File: config.mk
export PLATFORM = asap7
export DESIGN_NAME = om_segment_ctrl
export DESIGN_NICKNAME = d
export VERILOG_FILES = /design/src/rtl/om_est_pkg.sv /design/src/rtl/om_phase_accum.sv /design/src/rtl/om_segment_ctrl.sv
export SDC_FILE = /design/constraint.sdc
export NUM_CORES = 1
export LEC_CHECK = 0
export ABC_AREA = 1
export ABC_CLOCK_PERIOD_IN_PS = 1517
export BUFFER_PORTS_ARGS = -buffer_cell BUFx2_ASAP7_75t_R
export CORE_ASPECT_RATIO = 1.25
export CORE_MARGIN = 2.5
export CORE_UTILIZATION = 45
export CORNER = TC
export CTS_BUF_LIST = BUFx8_ASAP7_75t_R
export DETAILED_ROUTE_END_ITERATION = 6
export SETUP_SLACK_MARGIN = 20.0
export SYNTH_ARGS = -nofsm -noshare
export SYNTH_HDL_FRONTEND = slang
export SYNTH_SLANG_ARGS = --single-unit
File: constraint.sdc
# times in ps, capacitances in fF
create_clock -name clk -period 1517 [get_ports clk]
set_input_delay 379.25 -clock clk [delete_from_list [all_inputs] [get_ports clk]]
set_output_delay 379.25 -clock clk [all_outputs]
set_load 1 [all_outputs]
File: src/rtl/om_est_pkg.sv
// Shared definitions for the Oerder-Meyr timing-estimate accumulator.
//   SEGMENT_DEF / IN_W_DEF / ACC_W_DEF : default segment length and widths
//   state_t                            : segment controller states
//   PH_*                               : quarter-rate rotation phase encodings
package om_est_pkg;

    localparam int SEGMENT_DEF = 1024;
    localparam int IN_W_DEF    = 25;
    localparam int ACC_W_DEF   = 34;

    typedef enum logic [1:0] {
        IDLE  = 2'd0,
        ACCUM = 2'd1,
        DONE  = 2'd2
    } state_t;

    // Rotation by e^(-j*pi*n/2): the term lands on re/im with alternating sign.
    localparam logic [1:0] PH_RE_ADD = 2'd0;
    localparam logic [1:0] PH_IM_SUB = 2'd1;
    localparam logic [1:0] PH_RE_SUB = 2'd2;
    localparam logic [1:0] PH_IM_ADD = 2'd3;

endpackage

File: src/rtl/om_phase_accum.sv
// Complex accumulator for quarter-rate rotated |x|^2 samples.
//   clk, rst          : clock, synchronous active-high reset
//   clr               : synchronous clear (wins over en)
//   en                : add the current sample's rotated term
//   phase             : rotation phase n[1:0] of the current sample
//   sample            : unsigned |x|^2 sample
//   acc_re / acc_im   : registered accumulator
//   nxt_re / nxt_im   : accumulator value including the current term
module om_phase_accum
    import om_est_pkg::*;
#(
    parameter int IN_W  = IN_W_DEF,
    parameter int ACC_W = ACC_W_DEF
) (
    input  logic                    clk,
    input  logic                    rst,
    input  logic                    clr,
    input  logic                    en,
    input  logic [1:0]              phase,
    input  logic [IN_W-1:0]         sample,
    output logic signed [ACC_W-1:0] acc_re,
    output logic signed [ACC_W-1:0] acc_im,
    output logic signed [ACC_W-1:0] nxt_re,
    output logic signed [ACC_W-1:0] nxt_im
);

    logic signed [ACC_W-1:0] term;

    always_comb begin
        term   = $signed({{(ACC_W-IN_W){1'b0}}, sample});
        nxt_re = acc_re;
        nxt_im = acc_im;
        case (phase)
            PH_RE_ADD: nxt_re = acc_re + term;
            PH_IM_SUB: nxt_im = acc_im - term;
            PH_RE_SUB: nxt_re = acc_re - term;
            PH_IM_ADD: nxt_im = acc_im + term;
            default:   ;
        endcase
    end

    always_ff @(posedge clk) begin
        if (rst || clr) begin
            acc_re <= '0;
            acc_im <= '0;
        end else if (en) begin
            acc_re <= nxt_re;
            acc_im <= nxt_im;
        end
    end

endmodule

File: src/rtl/om_segment_ctrl.sv
// Segment sequencer for the Oerder-Meyr quarter-rate timing estimate.
// Accepts |x|^2 samples, accumulates SEGMENT rotated terms and presents one
// complex result per segment on a valid/ready output.
//   clk, rst             : clock, synchronous active-high reset
//   start                : arm a new segment (IDLE only)
//   abort                : abandon the current segment, return to IDLE
//   cfg_continuous       : captured on start; re-arm after every result
//   in_valid/in_sample   : sample stream, accepted when in_valid & in_ready
//   in_ready             : high in ACCUM
//   out_valid/out_ready  : result handshake
//   xm_re / xm_im        : signed result, held until the next segment end
//   busy                 : state != IDLE
//
// state | meaning
// IDLE  | waiting for start, no samples taken
// ACCUM | taking samples, cnt = index within segment
// DONE  | result presented, waiting for out_ready
module om_segment_ctrl
    import om_est_pkg::*;
#(
    parameter int SEGMENT = SEGMENT_DEF,
    parameter int IN_W    = IN_W_DEF,
    parameter int ACC_W   = ACC_W_DEF
) (
    input  logic                    clk,
    input  logic                    rst,
    input  logic                    start,
    input  logic                    abort,
    input  logic                    cfg_continuous,
    input  logic                    in_valid,
    input  logic [IN_W-1:0]         in_sample,
    output logic                    in_ready,
    output logic                    out_valid,
    input  logic                    out_ready,
    output logic signed [ACC_W-1:0] xm_re,
    output logic signed [ACC_W-1:0] xm_im,
    output logic                    busy
);

    localparam int CNT_W = $clog2(SEGMENT);
    localparam logic [CNT_W-1:0] CNT_LAST = CNT_W'(SEGMENT - 1);

    state_t                  state_q, state_d;
    logic [CNT_W-1:0]        cnt_q;
    logic                    cont_q;
    logic                    out_valid_q;
    logic                    accept, last, acc_clr;
    logic signed [ACC_W-1:0] acc_re, acc_im, nxt_re, nxt_im;

    om_phase_accum #(
        .IN_W  (IN_W),
        .ACC_W (ACC_W)
    ) u_accum (
        .clk    (clk),
        .rst    (rst),
        .clr    (acc_clr),
        .en     (accept),
        .phase  (cnt_q[1:0]),
        .sample (in_sample),
        .acc_re (acc_re),
        .acc_im (acc_im),
        .nxt_re (nxt_re),
        .nxt_im (nxt_im)
    );

    always_comb begin
        state_d  = state_q;
        in_ready = 1'b0;
        accept   = 1'b0;
        last     = 1'b0;
        acc_clr  = 1'b0;
        case (state_q)
            IDLE: begin
                if (start) begin
                    state_d = ACCUM;
                    acc_clr = 1'b1;
                end
            end
            ACCUM: begin
                in_ready = 1'b1;
                accept   = in_valid;
                last     = in_valid && (cnt_q == CNT_LAST);
                if (last) begin
                    state_d = DONE;
                    // Result is taken from nxt_*, so the accumulator can be
                    // cleared on the same edge ready for the next segment.
                    acc_clr = 1'b1;
                end
            end
            DONE: begin
                if (out_valid_q && out_ready) begin
                    state_d = cont_q ? ACCUM : IDLE;
                end
            end
            default: state_d = IDLE;
        endcase
        // Abort overrides every other event in the same cycle.
        if (abort) begin
            state_d = IDLE;
            acc_clr = 1'b1;
            accept  = 1'b0;
            last    = 1'b0;
        end
    end

    always_ff @(posedge clk) begin
        if (rst) begin
            state_q     <= IDLE;
            cnt_q       <= '0;
            cont_q      <= 1'b0;
            out_valid_q <= 1'b0;
            xm_re       <= '0;
            xm_im       <= '0;
        end else begin
            state_q <= state_d;
            if (abort) begin
                cnt_q       <= '0;
                cont_q      <= 1'b0;
                out_valid_q <= 1'b0;
            end else begin
                case (state_q)
                    IDLE: begin
                        if (start) begin
                            cnt_q  <= '0;
                            cont_q <= cfg_continuous;
                        end
                    end
                    ACCUM: begin
                        if (last) begin
                            cnt_q       <= '0;
                            xm_re       <= nxt_re;
                            xm_im       <= nxt_im;
                            out_valid_q <= 1'b1;
                        end else if (accept) begin
                            cnt_q <= cnt_q + 1'b1;
                        end
                    end
                    DONE: begin
                        if (out_ready) begin
                            out_valid_q <= 1'b0;
                        end
                    end
                    default: ;
                endcase
            end
        end
    end

    assign out_valid = out_valid_q;
    assign busy      = (state_q != IDLE);

endmodule

# Word level (Yosys, flattened, before mapping)
# Cells that the tools add are included.
# W data, S select, Z words.
totals:
  ff_bits: 150
  latchBits: 0
  ram_bits: 0
  rom_bits: 0
  in_bits: 32
  out_inout_bits: 71
  mem_count: 0
classes:
  addsub: 5
  mul: 0
  n_div: 0
  order_cmp: 0
  eq_ne: 12
  n_shift: 0
  mux: 23
  n_bitwise: 1
  reduce_logical: 14
op_table:
  columns: ["op", "n"]
  rows:
  - ["$pmux W34 S2", 2]
  - ["$add A34 B26 Y34", 2]
  - ["$sub A34 B26 Y34", 2]
  - ["$mux W10", 3]
  - ["$pmux W10 S2", 1]
  - ["$reduce_and A3 Y1", 4]
  - ["$mux W1", 11]
  - ["$add A10 B1 Y10 const B", 1]
  - ["$eq A10 B10 Y1 const B", 1]
  - ["$ne A2 B2 Y1 const B", 5]
  - ["$eq A2 B2 Y1 const B", 3]
  - ["$mux W2", 3]
  - ["$pmux W2 S3", 1]
  - ["$reduce_bool A2 Y1", 3]
  - ["$eq A2 B1 Y1 const B", 2]
  - ["$logic_not A2 Y1", 2]
  - ["$pmux W1 S2", 2]
  - ["$ne A3 B3 Y1 const B", 1]
  - ["$logic_and A1 B1 Y1", 2]
  - ["$reduce_and A2 Y1", 1]
  - ["$reduce_or A2 Y1", 1]
  - ["$logic_or A1 B1 Y1", 1]
  - ["$not A1 Y1", 1]

# Longest topological paths before layout
# Gate-level depths: netlist (run 1).
logic_depth:
  word_depth: 6
  ltp_mapped: 21
  mapped_depth_nobuf: 20

# By module
# A second synthesis (run 1) with hierarchy kept.
hier_totals:
  cells_unflattened: 2208
  hier_area_um2: 237.042
modules_own_cells:
  columns: ["module", "instances", "cells_per_inst", "area_per_inst_um2", "seq_area_each_um2"]
  rows:
  - ["om_phase_accum", 1, 1742, 176.622, 19.829]
  - ["om_segment_ctrl", 1, 466, 60.420, 23.911]

# Least setup slack after synthesis (run 1)
# Ideal clock, no wire load.
synth_timing:
  path_type: "in2reg"
  startpoint: "in in_sample[6]"
  endpoint: "reg u_accum.acc_im[33]"
  arrival_time_ps: 807.8
  setup_slack_ps: 688.1
  path_stages: 18
  path_cell_list: "BUFx2 NOR2x1 NAND2x1 NOR2x2 NAND3x2 NOR3x2 NOR2x2 BUFx2 XNOR2x2 NAND2x1 NOR2x1 NAND2x1 NOR2x1 NAND2x1 NAND3x1 NAND2x1 AOI21x1 AOI21x1"
synth_between:
  elab_chain_cells: 2
synth_rtl:
  columns: ["element", "line", "source"]
  rows:
  - ["start, declared", "om_segment_ctrl.sv:31", "input logic [IN_W-1:0] in_sample,"]
  - ["$add A34 B26 Y34 / $sub A34 B26 Y34 (equally long branches)", "om_phase_accum.sv:37, om_phase_accum.sv:35", null]
  - ["$pmux W34 S2 (*)", "om_phase_accum.sv:33", "case (phase)"]
  - ["end signal, assigned", "om_phase_accum.sv:48", "acc_im <= nxt_im;"]
  - ["end, declared", "om_phase_accum.sv:22", "output logic signed [ACC_W-1:0] acc_im,"]
# Mark *: on every way between the ends. The rest lies on a longest branch, timed or not.
# A chain may end at the register's enable or synchronous reset.

# Final worst setup path (run 1)
layout_timing:
  startpoint: "in in_sample[0]"
  endpoint: "reg u_accum.acc_re[23]"
layout_between:
  elab_chain_cells: 2
layout_rtl:
  columns: ["element", "line", "source"]
  rows:
  - ["$sub A34 B26 Y34 / $add A34 B26 Y34 (equally long branches)", "om_phase_accum.sv:36, om_phase_accum.sv:34", null]
  - ["$pmux W34 S2 (*)", "om_phase_accum.sv:33", null]
  - ["end signal, assigned", "om_phase_accum.sv:47", "acc_re <= nxt_re;"]
  - ["end, declared", "om_phase_accum.sv:21", "output logic signed [ACC_W-1:0] acc_re,"]
# Marked as above.

==> impl_metrics.py, run 1 <==
metrics = {
    "finish": {
        "n_antenna_cell": 0,
        "fill_cells": 2897,
        "final_cells": 2418,
        "regArea_sq_um": 43.8,
        "layout-drive-gt1-share_pct": 20.3,
        "multiInputGateArea_sq_um": 168,
        "nNetsFinal": 2253,
        "area_growth_pct": 5.08,
    },
    "power": {
        "p_clk_share_pct": 37.0,
        "power_frac_seq_pct": 45.3,
        "p_leak_uw": 0.226,
        "intPower_uw": 178,
        "irDropWorstVdd_mv": 0.478,
        "switchingPower_uw": 81.8,
        "power_density_mw_per_mm2": 1050,
        "p_sw_share_pct": 31.5,
        "p_comb_share_pct": 17.7,
    },
    "timing": {
        "hold_viol_final": 0,
        "relSlewSlack_pct": 26.5,
        "skew_ps": 5.76,
        "min_period_ps": 834,
        "max_freq_mhz": 1200,
        "fin_tns_setup_ps": 0,
        "grt_setup_unrepaired": "false",
        "worst_pin_slew_ps": 235,
        "fin_crit_sh_pct": 55.0,
        "slew_violations": 0,
        "setup_viol": 0,
    },
    "placement": {
        "post-dp-hpwl_um": 4410,
        "io_buffer_count": 102,
        "gp_congestion": 0.591,
        "dp.cells": 2386,
    },
    "logic_synthesis": {
        "yosys.area_share.simple_pct": 32.0,
        "syn-cell-area_sq_um": 235,
        "ys_ff_latch": 150,
        "yosysWarnings": 1,
        "synth_fa_ha_area_share_pct": 0.286,
        "seq_area_frac_synth_pct": 18.6,
        "synth_fp_nets": 2210,
        "yosysUniqueCellTypes": 36,
        "synth_compound_area_share_pct": 32.6,
        "syn-instance-count": 2176,
        "synth-xor-area-share_pct": 6.70,
        "syn_area_per_cell_sq_um": 0.108,
        "synth_comb_area_leader": "compound AO/OA/AOI/OAI gates",
    },
    "setup_path": {
        "worstPathArrival_ps": 882,
        "max_stage_delay_ps": 52,
        "required_ps": 1565,
        "critical_path_class": "in -> reg",
        "critPathSlowestCell": "NOR3x1",
        "path_cells": "BUFx2 > NOR2x2 > NAND2x2 > NOR3x1 > NAND2x2 > NAND2x1 > NAND2x1 > AOI21x1 > NOR2x1 > NOR2x1 > NAND2x1 > INVx1 > NAND2x1 > NOR2x1 > NOR2x1 > XNOR2x2 > NOR2x1 > OAI21x1 > AOI21x1",
        "critPathCaptureType": "flip-flop",
        "startpoint_type": "input pin",
        "path_max_fanout": 10,
        "cp_common_cell": "NOR2x1",
        "critPathBufInv": 2,
        "crit_family": "simple AND/OR/NAND/NOR gates",
        "reg2reg_slack_ps": 779,
    },
    "clock_network": {
        "cts_setup_buffers": 0,
        "cts_tree": "done",
        "cts_root_buf": "BUFx8",
        "hold_buffers": 0,
        "cts_buffers": 17,
        "clock_sinks": 150,
        "cts_max_path_buffers": 2,
        "cts_resized": 0,
        "htreeDepth": 4,
        "clkLatencyLatePin_ps": 69,
        "clk_pin_slew_ps": 18,
    },
    "global_routing": {
        "grtUsageTotal_pct": 8.41,
        "grt_max_degree": 65,
        "grt_pass1_vias": 16200,
        "grt_pass1_wl_um": 8370,
        "grt_overflow_total": 0,
    },
    "drt": {
        "wl_um": 5410,
        "drc_errors": 0,
        "vias_per_cell": 7.04,
        "routedWlPerCell_um": 2.24,
        "vias": 17000,
        "drt_iter0_drc": 170,
        "ant_nets": 0,
        "dr.pass1.iters": 4,
    },
    "floorplan": {
        "die_area_sq_um": 776,
        "num_rows": 93,
        "fp.dieW_um": 25.4,
        "core_area_sq_um": 511,
        "start_util_pct": 45.9,
        "fp.dieH_um": 30.5,
        "ioPinCount": 103,
    },
    "worst_hold_path": {
        "hp-class": "reg -> reg",
    },
    "job": {
        "cap_violations": 0,
    },
    "run_status": {
        "status": "finished clean",
    },
}
worst register-to-register path, delay by kind of cell (launching register included):
| kind | cells | stage delay (ps) |
|---|---|---|
| buffers and inverters | 4 | 282 |
| flip-flops | 1 | 72 |
| XOR/XNOR | 1 | 38 |
| AO/OA/AOI/OAI | 4 | 121 |
| AND/OR/NAND/NOR | 9 | 206 |
power by group through the flow:
| stage | Sequential [uW] | Clock [uW] | Combinational [uW] |
|---|---|---|---|
| 6_report | 118 | 96.0 | 46.0 |
| 5_1_grt | 117 | 101 | 48.2 |
| 4_1_cts | 118 | 97.6 | 46.2 |
| 3_5_place_dp | 122 | 0 | 46.1 |
| 3_3_place_gp | 122 | 0 | 45.9 |
| 2_1_floorplan | 122 | 0 | 40.2 |
Yosys cell counts:
cell type / n / area (sq um)
OA21x2: 32 / 3.27
AND3x1: 22 / 1.92
OR2x2: 4 / 0.350
FAx1: 2 / 0.408
XOR2x1: 1 / 0.175
AOI211x1: 4 / 0.700
NOR2x2: 13 / 1.90
NAND3x2: 2 / 0.583
NAND2x2: 11 / 1.60
DFFHQNx1: 150 / 43.7
BUFx3: 8 / 0.700
NOR2x1: 271 / 23.7
INVx2: 4 / 0.233
BUFx4: 1 / 0.102
MAJx2: 2 / 0.262
AO31x2: 1 / 0.233
NAND3x1: 62 / 9.94
AO21x1: 175 / 15.3
OA211x2: 9 / 1.05
NOR3x2: 1 / 0.292
BUFx6f: 2 / 0.292
BUFx2: 78 / 5.69
NAND2x1: 240 / 21.0
NOR3x1: 14 / 2.25
AOI21x1: 291 / 33.9
XOR2x2: 71 / 11.4
AO22x1: 1 / 0.131
AND2x4: 1 / 0.146
XNOR2x2: 26 / 4.17
INVx1: 357 / 15.6
OR4x1: 1 / 0.102
BUFx5: 2 / 0.233
OAI21x1: 187 / 21.8
AO32x1: 1 / 0.117
OR3x1: 3 / 0.262
AND2x2: 126 / 11.0
through the flow:
stage          utilization, %  hold slack [ps]  instance area [sq um]  power (uW)  worst slack [ps]
2_1_floorplan               -             51.4                    235         162               688
3_3_place_gp             47.3             53.4                    242         168               629
3_5_place_dp             47.3             53.9                    242         168               622
4_1_cts                  48.2             53.9                    247         261               693
5_1_grt                  48.2             55.9                    247         267               666
6_report                 48.2             53.5                    247         260               683
cells in the final DEF, fill, tap and decap left out, types with 2 or more instances in the layout:
master,count
CKINVDCx5p33,2
OAI21x1,187
INVx5,3
NAND2x1,240
OA211x2,9
BUFx3,12
NAND2x2,11
AND3x1,22
OA21x2,32
INVx3,4
BUFx8,18
NOR2x2,13
XNOR2x2,26
INVx2,8
XOR2x2,71
OR3x1,3
AOI211x1,4
DFFHQNx1,149
BUFx2,102
AND2x2,126
AOI21x1,291
INVx6,2
NOR3x1,14
FAx1,2
INVx1,355
NAND3x2,2
OR2x2,4
MAJx2,2
NOR2x1,271
AO21x1,175
NAND3x1,62
layer usage:
layer  global-route usage [%]  routed length [um]
M2                       17.6                2010
M6                          0                   0
M5                       2.09                 149
M7                          0                   0
M3                       18.4                2830
M4                       2.40                 419
sequential cells by signal, indices dropped and copies added (netlist names):
signal / flops
u_accum.acc_im: 34
u_accum.acc_re: 34
xm_im: 34
xm_re: 34
cnt_q: 10
state_q: 2
cont_q: 1
out_valid: 1
layout make-up:
| type | count | share of cell area [%] |
|---|---|---|
| inverter | 361 | 6.45 |
| tap | 186 | 2.20 |
| sequential | 150 | 17.7 |
| clock buffer | 18 | 1.28 |
| multi-input combinational | 1574 | 68.2 |
| clock inverter | 14 | 0.668 |
| timing repair buffer | 115 | 3.50 |
kinds of logic after synthesis:
kind of cell / after synthesis
xor+xnor: 98
compound gates: 701
simple gates: 771
buf+inv: 452
fa+ha+maj: 4
flops: 150
path summary, 6_finish.rpt:
| kind | start | to | cells after the start |
|---|---|---|---|
| max | in_sample[0] | u_accum.acc_re[23]$_SDFFE_PP0P_ | 19 |
| max reg2reg | cnt_q[0]$_SDFFE_PP0P_ | u_accum.acc_re[23]$_SDFFE_PP0P_ | 18 |
| min reg2reg | xm_re[2]$_SDFFE_PP0P_ | xm_re[2]$_SDFFE_PP0P_ | 1 |
| min | xm_re[2]$_SDFFE_PP0P_ | xm_re[2]$_SDFFE_PP0P_ | 1 |
Power figures use the tool's default switching activity.
==> run 2, diff against run 1 <==
--- a/config.mk
+++ b/config.mk
@@ -6,7 +6,7 @@
 export NUM_CORES = 1
 export LEC_CHECK = 0
 export ABC_AREA = 1
-export ABC_CLOCK_PERIOD_IN_PS = 1517
+export ABC_CLOCK_PERIOD_IN_PS = 753
 export BUFFER_PORTS_ARGS = -buffer_cell BUFx2_ASAP7_75t_R
 export CORE_ASPECT_RATIO = 1.25
 export CORE_MARGIN = 2.5
@@ -14,6 +14,7 @@
 export CORNER = TC
 export CTS_BUF_LIST = BUFx8_ASAP7_75t_R
 export DETAILED_ROUTE_END_ITERATION = 6
+export PLACE_DENSITY = 0.66
 export SETUP_SLACK_MARGIN = 20.0
 export SYNTH_ARGS = -nofsm -noshare
 export SYNTH_HDL_FRONTEND = slang
==> constraint.sdc (replaced) <==
# times in ps, capacitances in fF
create_clock -name clk -period 753 [get_ports clk]
set_input_delay 188.25 -clock clk [delete_from_list [all_inputs] [get_ports clk]]
set_output_delay 188.25 -clock clk [all_outputs]
set_load 1 [all_outputs]
==> run 2 against run 1 <==
The flow now finishes with violations (slew limit). Clock skew up 0.21 ps. Cell count about the same. Worst setup slack got worse by 570 ps. Sequential share of layout area about the same. Wire length is 1.9% lower. Global-route usage shrank 0.17 points. Hold slack improved by 4.0 ps. Die area unchanged. Sequential cell count stayed put. Design area hardly changed. Register-to-register slack worse by 650 ps. Largest cell class unchanged. Highest routed layer is now M7.
==> impl_metrics.py, run 2 (synthesized netlist as in run 1, its figures left out) <==
metrics = {
    "run_status": {
        "status": "complete, but fails checks",
        "violations": "slew limit",
    },
    "power": {
        "irDropWorstVdd_mv": 1.13,
        "p_leak_uw": 0.227,
        "power_density_mw_per_mm2": 2120,
    },
    "placement": {
        "post-dp-hpwl_um": 4330,
        "io_buffer_count": 102,
        "dp.cells": 2388,
        "gp_congestion": 0.611,
    },
    "clock_network": {
        "clk_pin_slew_ps": 19,
        "cts_setup_buffers": 0,
        "cts_max_path_buffers": 2,
        "htreeDepth": 4,
        "cts_tree": "done",
        "cts_root_buf": "BUFx8",
        "cts_resized": 0,
        "hold_buffers": 0,
        "cts_buffers": 17,
        "clkLatencyLatePin_ps": 70,
        "clock_sinks": 150,
    },
    "timing": {
        "fin_tns_setup_ps": 0,
        "worst_pin_slew_ps": 365,
        "setup_viol": 0,
        "relSlewSlack_pct": -14.0,
        "max_freq_mhz": 1560,
        "fin_crit_sh_pct": 85.0,
        "holdWs_ps": 57.5,
        "min_period_ps": 640,
        "hold_viol_final": 0,
        "grt_setup_unrepaired": "false",
        "slew_violations": 36,
        "skew_ps": 5.98,
    },
    "finish": {
        "final_cell_mix": "INVx1 (355), AOI21x1 (291), NOR2x1 (271)",
        "n_antenna_cell": 0,
        "nNetsFinal": 2255,
        "final_common_cell": "INVx1",
        "area_growth_pct": 5.12,
        "layout-drive-gt1-share_pct": 20.4,
        "final_cells": 2420,
        "fill_cells": 2841,
    },
    "floorplan": {
        "die_area_sq_um": 776,
        "fp.dieH_um": 30.5,
        "start_util_pct": 45.9,
        "core_area_sq_um": 511,
        "num_rows": 93,
        "ioPinCount": 103,
        "fp.dieW_um": 25.4,
    },
    "global_routing": {
        "grt_pass1_vias": 16100,
        "grt_overflow_total": 0,
        "grtUsageTotal_pct": 8.24,
        "grt_max_degree": 112,
        "grt_pass1_wl_um": 8260,
    },
    "worst_hold_path": {
        "hold_path_end": "xm_re[2]$_SDFFE_PP0P_",
        "min_path_cells": 1,
        "hp-class": "reg -> reg",
        "min_from": "xm_re[2]$_SDFFE_PP0P_",
    },
    "drt": {
        "drt_iter0_drc": 231,
        "vias": 17200,
        "dr.pass1.iters": 4,
        "ant_nets": 0,
        "vias_per_cell": 7.11,
        "routedWlPerCell_um": 2.19,
        "drc_errors": 0,
        "wl_um": 5310,
    },
    "setup_path": {
        "reg2reg_slack_ps": 131,
        "reg2reg_from": "cnt_q[0]$_SDFFE_PP0P_",
        "critPathLaunch": "in_sample[0]",
        "startpoint_type": "input pin",
        "r2r_end": "u_accum.acc_im[29]$_SDFFE_PP0P_",
        "critPathCaptureType": "flip-flop",
        "path_max_fanout": 19,
        "reg2reg_depth": 13,
        "required_ps": 799,
        "worstPathArrival_ps": 686,
        "critical_path_class": "in -> reg",
    },
    "job": {
        "cap_violations": 0,
    },
}
run 2: changes by cell type in the layout (fill, tap and decap cells not counted):
cell and delta:
INVx5 +1, INVx4 +2, BUFx10 +1, CKINVDCx5p33 -1, INVx3 -2, BUFx3 +1
run 2: area by class of cell:
class                   instances  area, sq um  area share, %
clock buffers                  18         3.15           1.28
clock inverters                14         1.46          0.591
inverters                     361         15.9           6.45
multi-input cells            1574          168           68.1
flip-flops and latches        150         43.8           17.7
well taps                     186         5.42           2.20
repair buffers                117         8.92           3.62
run 2: worst max-delay path by stage:
stage / end / slack [ps] / depth (start not counted)
finish: u_accum.acc_re[31]$_SDFFE_PP0P_ / 113 / 18
global route: u_accum.acc_re[33]$_SDFFE_PP0P_ / 99 / 19
CTS: xm_re[33]$_SDFFE_PP0P_ / 126 / 19
detailed placement: u_accum.acc_re[23]$_SDFFE_PP0P_ / 50 / 19
global placement: u_accum.acc_re[23]$_SDFFE_PP0P_ / 58 / 19
floorplan: u_accum.acc_im[33]$_SDFFE_PP0P_ / 115 / 18
run 2: routing by layer:
layer	track usage, %	routed length [um]	part of all wire, %	up-vias
M7	0	1	0.019	-
M6	0	0	0	2
M5	1.86	123	2.3	2
M4	2.74	490	9.2	78
M3	17.5	2700	51	640
M2	17.6	1990	37	9499
M1	-	-	-	6994
run 2: report_power, final:
group          switching, uW  total (uW)  internal (uW)
clock network            103         193           90.1
logic                   60.6        92.7           31.9
registers              0.717         237            236
total                    164         522            358
run 2: stage by stage:
step	utilization, %	total power, uW	worst slack, ps	cell area [sq um]
2_1_floorplan	-	327	115	235
3_3_place_gp	47.3	338	57.8	242
5_1_grt	48.3	537	98.6	247
3_5_place_dp	47.3	339	49.7	242
6_report	48.3	522	113	247
4_1_cts	48.3	526	126	247
run 2: critical path, stage by stage:
cell     delay, ps
BUFx2           28
NOR2x2          37
NAND2x2         26
NOR2x2          30
NAND3x2         44
NOR3x2          30
NOR2x2          46
XNOR2x2         49
INVx1           18
NAND2x1         21
INVx1           13
NAND2x1         18
NOR2x1          22
NAND3x1         23
NAND2x1         13
XOR2x2          34
AOI21x1         13
AOI21x1         19
==> run 3, diff against run 2 <==
--- a/config.mk
+++ b/config.mk
@@ -6,7 +6,7 @@
 export NUM_CORES = 1
 export LEC_CHECK = 0
 export ABC_AREA = 1
-export ABC_CLOCK_PERIOD_IN_PS = 753
+export ABC_CLOCK_PERIOD_IN_PS = 560
 export BUFFER_PORTS_ARGS = -buffer_cell BUFx2_ASAP7_75t_R
 export CORE_ASPECT_RATIO = 1.25
 export CORE_MARGIN = 2.5
==> constraint.sdc (replaced) <==
# times in ps, capacitances in fF
create_clock -name clk -period 560 [get_ports clk]
set_input_delay 140 -clock clk [delete_from_list [all_inputs] [get_ports clk]]
set_output_delay 140 -clock clk [all_outputs]
set_load 1 [all_outputs]
==> run 3 against run 2 <==
Largest cell class unchanged. Clock skew is 0.17 ps lower. Power is 39% higher. Sequential power is 35% higher. Combinational power is 67% higher. Cell count is 12% higher. Sequential cell count stayed put. Clock power is 32% higher. Sequential share of layout area is 1.8 points lower. The run now ends clean. Die area stayed put. Hold slack worse by 2.4 ps. Critical path depth is 2 higher.
==> impl_metrics.py, run 3 (synthesized netlist as in run 1, its figures left out) <==
metrics = {
    "run_status": {
        "status": "finished clean",
    },
    "drt": {
        "routedWlPerCell_um": 2.06,
        "vias_per_cell": 6.70,
        "drc_errors": 0,
        "dr.pass1.iters": 4,
        "wl_um": 5580,
        "wl_m2_um": 2040,
        "m3_length_um": 2990,
        "ant_nets": 0,
        "vias": 18200,
        "m4_length_um": 476,
        "drt_iter0_drc": 210,
    },
    "timing": {
        "grt_setup_unrepaired": "false",
        "skew_ps": 5.80,
        "setup_viol": 0,
        "hold_viol_final": 0,
        "relSlewSlack_pct": 28.7,
        "min_period_ps": 527,
        "worst_pin_slew_ps": 228,
        "slew_violations": 0,
        "fin_crit_sh_pct": 94.1,
        "fin_tns_setup_ps": 0,
        "max_freq_mhz": 1900,
    },
    "global_routing": {
        "grt_overflow_total": 0,
        "grt_pass1_vias": 17500,
        "grt_max_degree": 73,
        "grtUsageTotal_pct": 8.68,
        "grt_pass1_wl_um": 8750,
    },
    "placement": {
        "post-dp-hpwl_um": 4710,
        "gp_congestion": 0.607,
        "io_buffer_count": 102,
        "place_area_sq_um": 271,
    },
    "finish": {
        "area_growth_pct": 17.1,
        "fill_cells": 2874,
        "fin_area_sq_um": 275,
        "n_antenna_cell": 0,
        "nNetsFinal": 2550,
        "final_cell_mix": "INVx1 (352), AOI21x1 (291), BUFx3 (285)",
        "final_common_cell": "INVx1",
        "layout-drive-gt1-share_pct": 30.5,
    },
    "floorplan": {
        "start_util_pct": 45.9,
        "die_area_sq_um": 776,
        "ioPinCount": 103,
        "fp.dieW_um": 25.4,
        "fp.dieH_um": 30.5,
        "core_area_sq_um": 511,
        "num_rows": 93,
    },
    "job": {
        "cap_violations": 0,
    },
    "setup_path": {
        "critPathCaptureType": "flip-flop",
        "critical_path_class": "in -> reg",
        "required_ps": 616,
        "path_max_fanout": 4,
        "worstPathArrival_ps": 583,
        "startpoint_type": "input pin",
    },
    "worst_hold_path": {
        "hp-class": "reg -> reg",
    },
    "clock_network": {
        "clkLatencyLatePin_ps": 69,
        "htreeDepth": 4,
        "cts_resized": 0,
        "hold_buffers": 0,
        "cts_tree": "done",
        "cts_setup_buffers": 0,
        "clock_sinks": 150,
        "cts_root_buf": "BUFx8",
        "clk_pin_slew_ps": 18,
        "cts_max_path_buffers": 2,
        "cts_buffers": 17,
    },
    "power": {
        "irDropWorstVdd_mv": 1.40,
        "p_leak_uw": 0.279,
        "power_density_mw_per_mm2": 2650,
    },
}
## run 3: cell types whose count changed in the layout (fill, tap and decap cells not counted), moves of 2 or more
cell / before / now
INVx2: 8 / 12
NAND2x1: 240 / 229
BUFx3: 13 / 285
BUFx6f: 1 / 24
NOR2x2: 13 / 21
NOR2x1: 271 / 263
NAND2x2: 11 / 22
INVx4: 3 / 1
INVx1: 355 / 352
## run 3: metrics by stage
step	util, %	cells	power [uW]	worst slack, ps	hold slack (ps)
2_1_floorplan	-	2176	441	-23.2	51.4
3_3_place_gp	52.9	2683	484	-26.0	53.5
4_1_cts	53.8	2714	733	43.0	55.9
6_report	53.8	2714	728	33.0	55.1
3_5_place_dp	52.9	2683	485	-30.7	55.9
5_1_grt	53.8	2714	749	21.8	58.4
## run 3: report_power, final
group | switching (uW) | total (uW) | internal [uW]
clock network | 131 | 255 | 124
registers | 0.969 | 319 | 318
logic | 89.2 | 155 | 65.4
## run 3: final cells by class
type / count / area (sq um) / share of cell area, %
Clock buffer: 19 / 3.32 / 1.21
Clock inverter: 12 / 0.977 / 0.355
Inverter: 361 / 16.0 / 5.80
Multi-Input combinational cell: 1574 / 169 / 61.6
Sequential cell: 150 / 43.8 / 15.9
Tap cell: 186 / 5.42 / 1.97
Timing Repair Buffer: 412 / 36.1 / 13.1
## run 3: path summary, 6_finish.rpt
path / start / to / slack (ps) / cells after the start
worst max-delay path: in_sample[7] / xm_im[22]$_SDFFE_PP0P_ / 33 / 20
worst min-delay path: xm_re[2]$_SDFFE_PP0P_ / xm_re[2]$_SDFFE_PP0P_ / 55 / 1
worst max register to register: cnt_q[0]$_SDFFE_PP0P_ / u_accum.acc_re[31]$_SDFFE_PP0P_ / 46 / 17
worst min register to register: xm_re[2]$_SDFFE_PP0P_ / xm_re[2]$_SDFFE_PP0P_ / 55 / 1
## run 3: worst max-delay path, cell delays in order
cell	delay (ps)
BUFx2	22
NOR2x1	19
NAND2x1	26
NOR2x1	34
BUFx3	31
NAND3x2	17
NOR2x1	26
NOR2x1	17
NOR2x1	13
OAI21x1	25
AND2x2	32
NAND2x2	16
NOR2x2	21
INVx2	10
OAI21x1	23
NOR2x1	17
XOR2x2	36
NOR2x1	15
OAI21x1	24
AOI21x1	13
## run 3: routing by layer
metal / GRT usage, % / part of all wire (%)
M6: 0 / 0
M7: 0 / 0
M3: 19.6 / 53
M2: 18.4 / 37
M4: 2.22 / 8.5
M5: 1.40 / 1.4
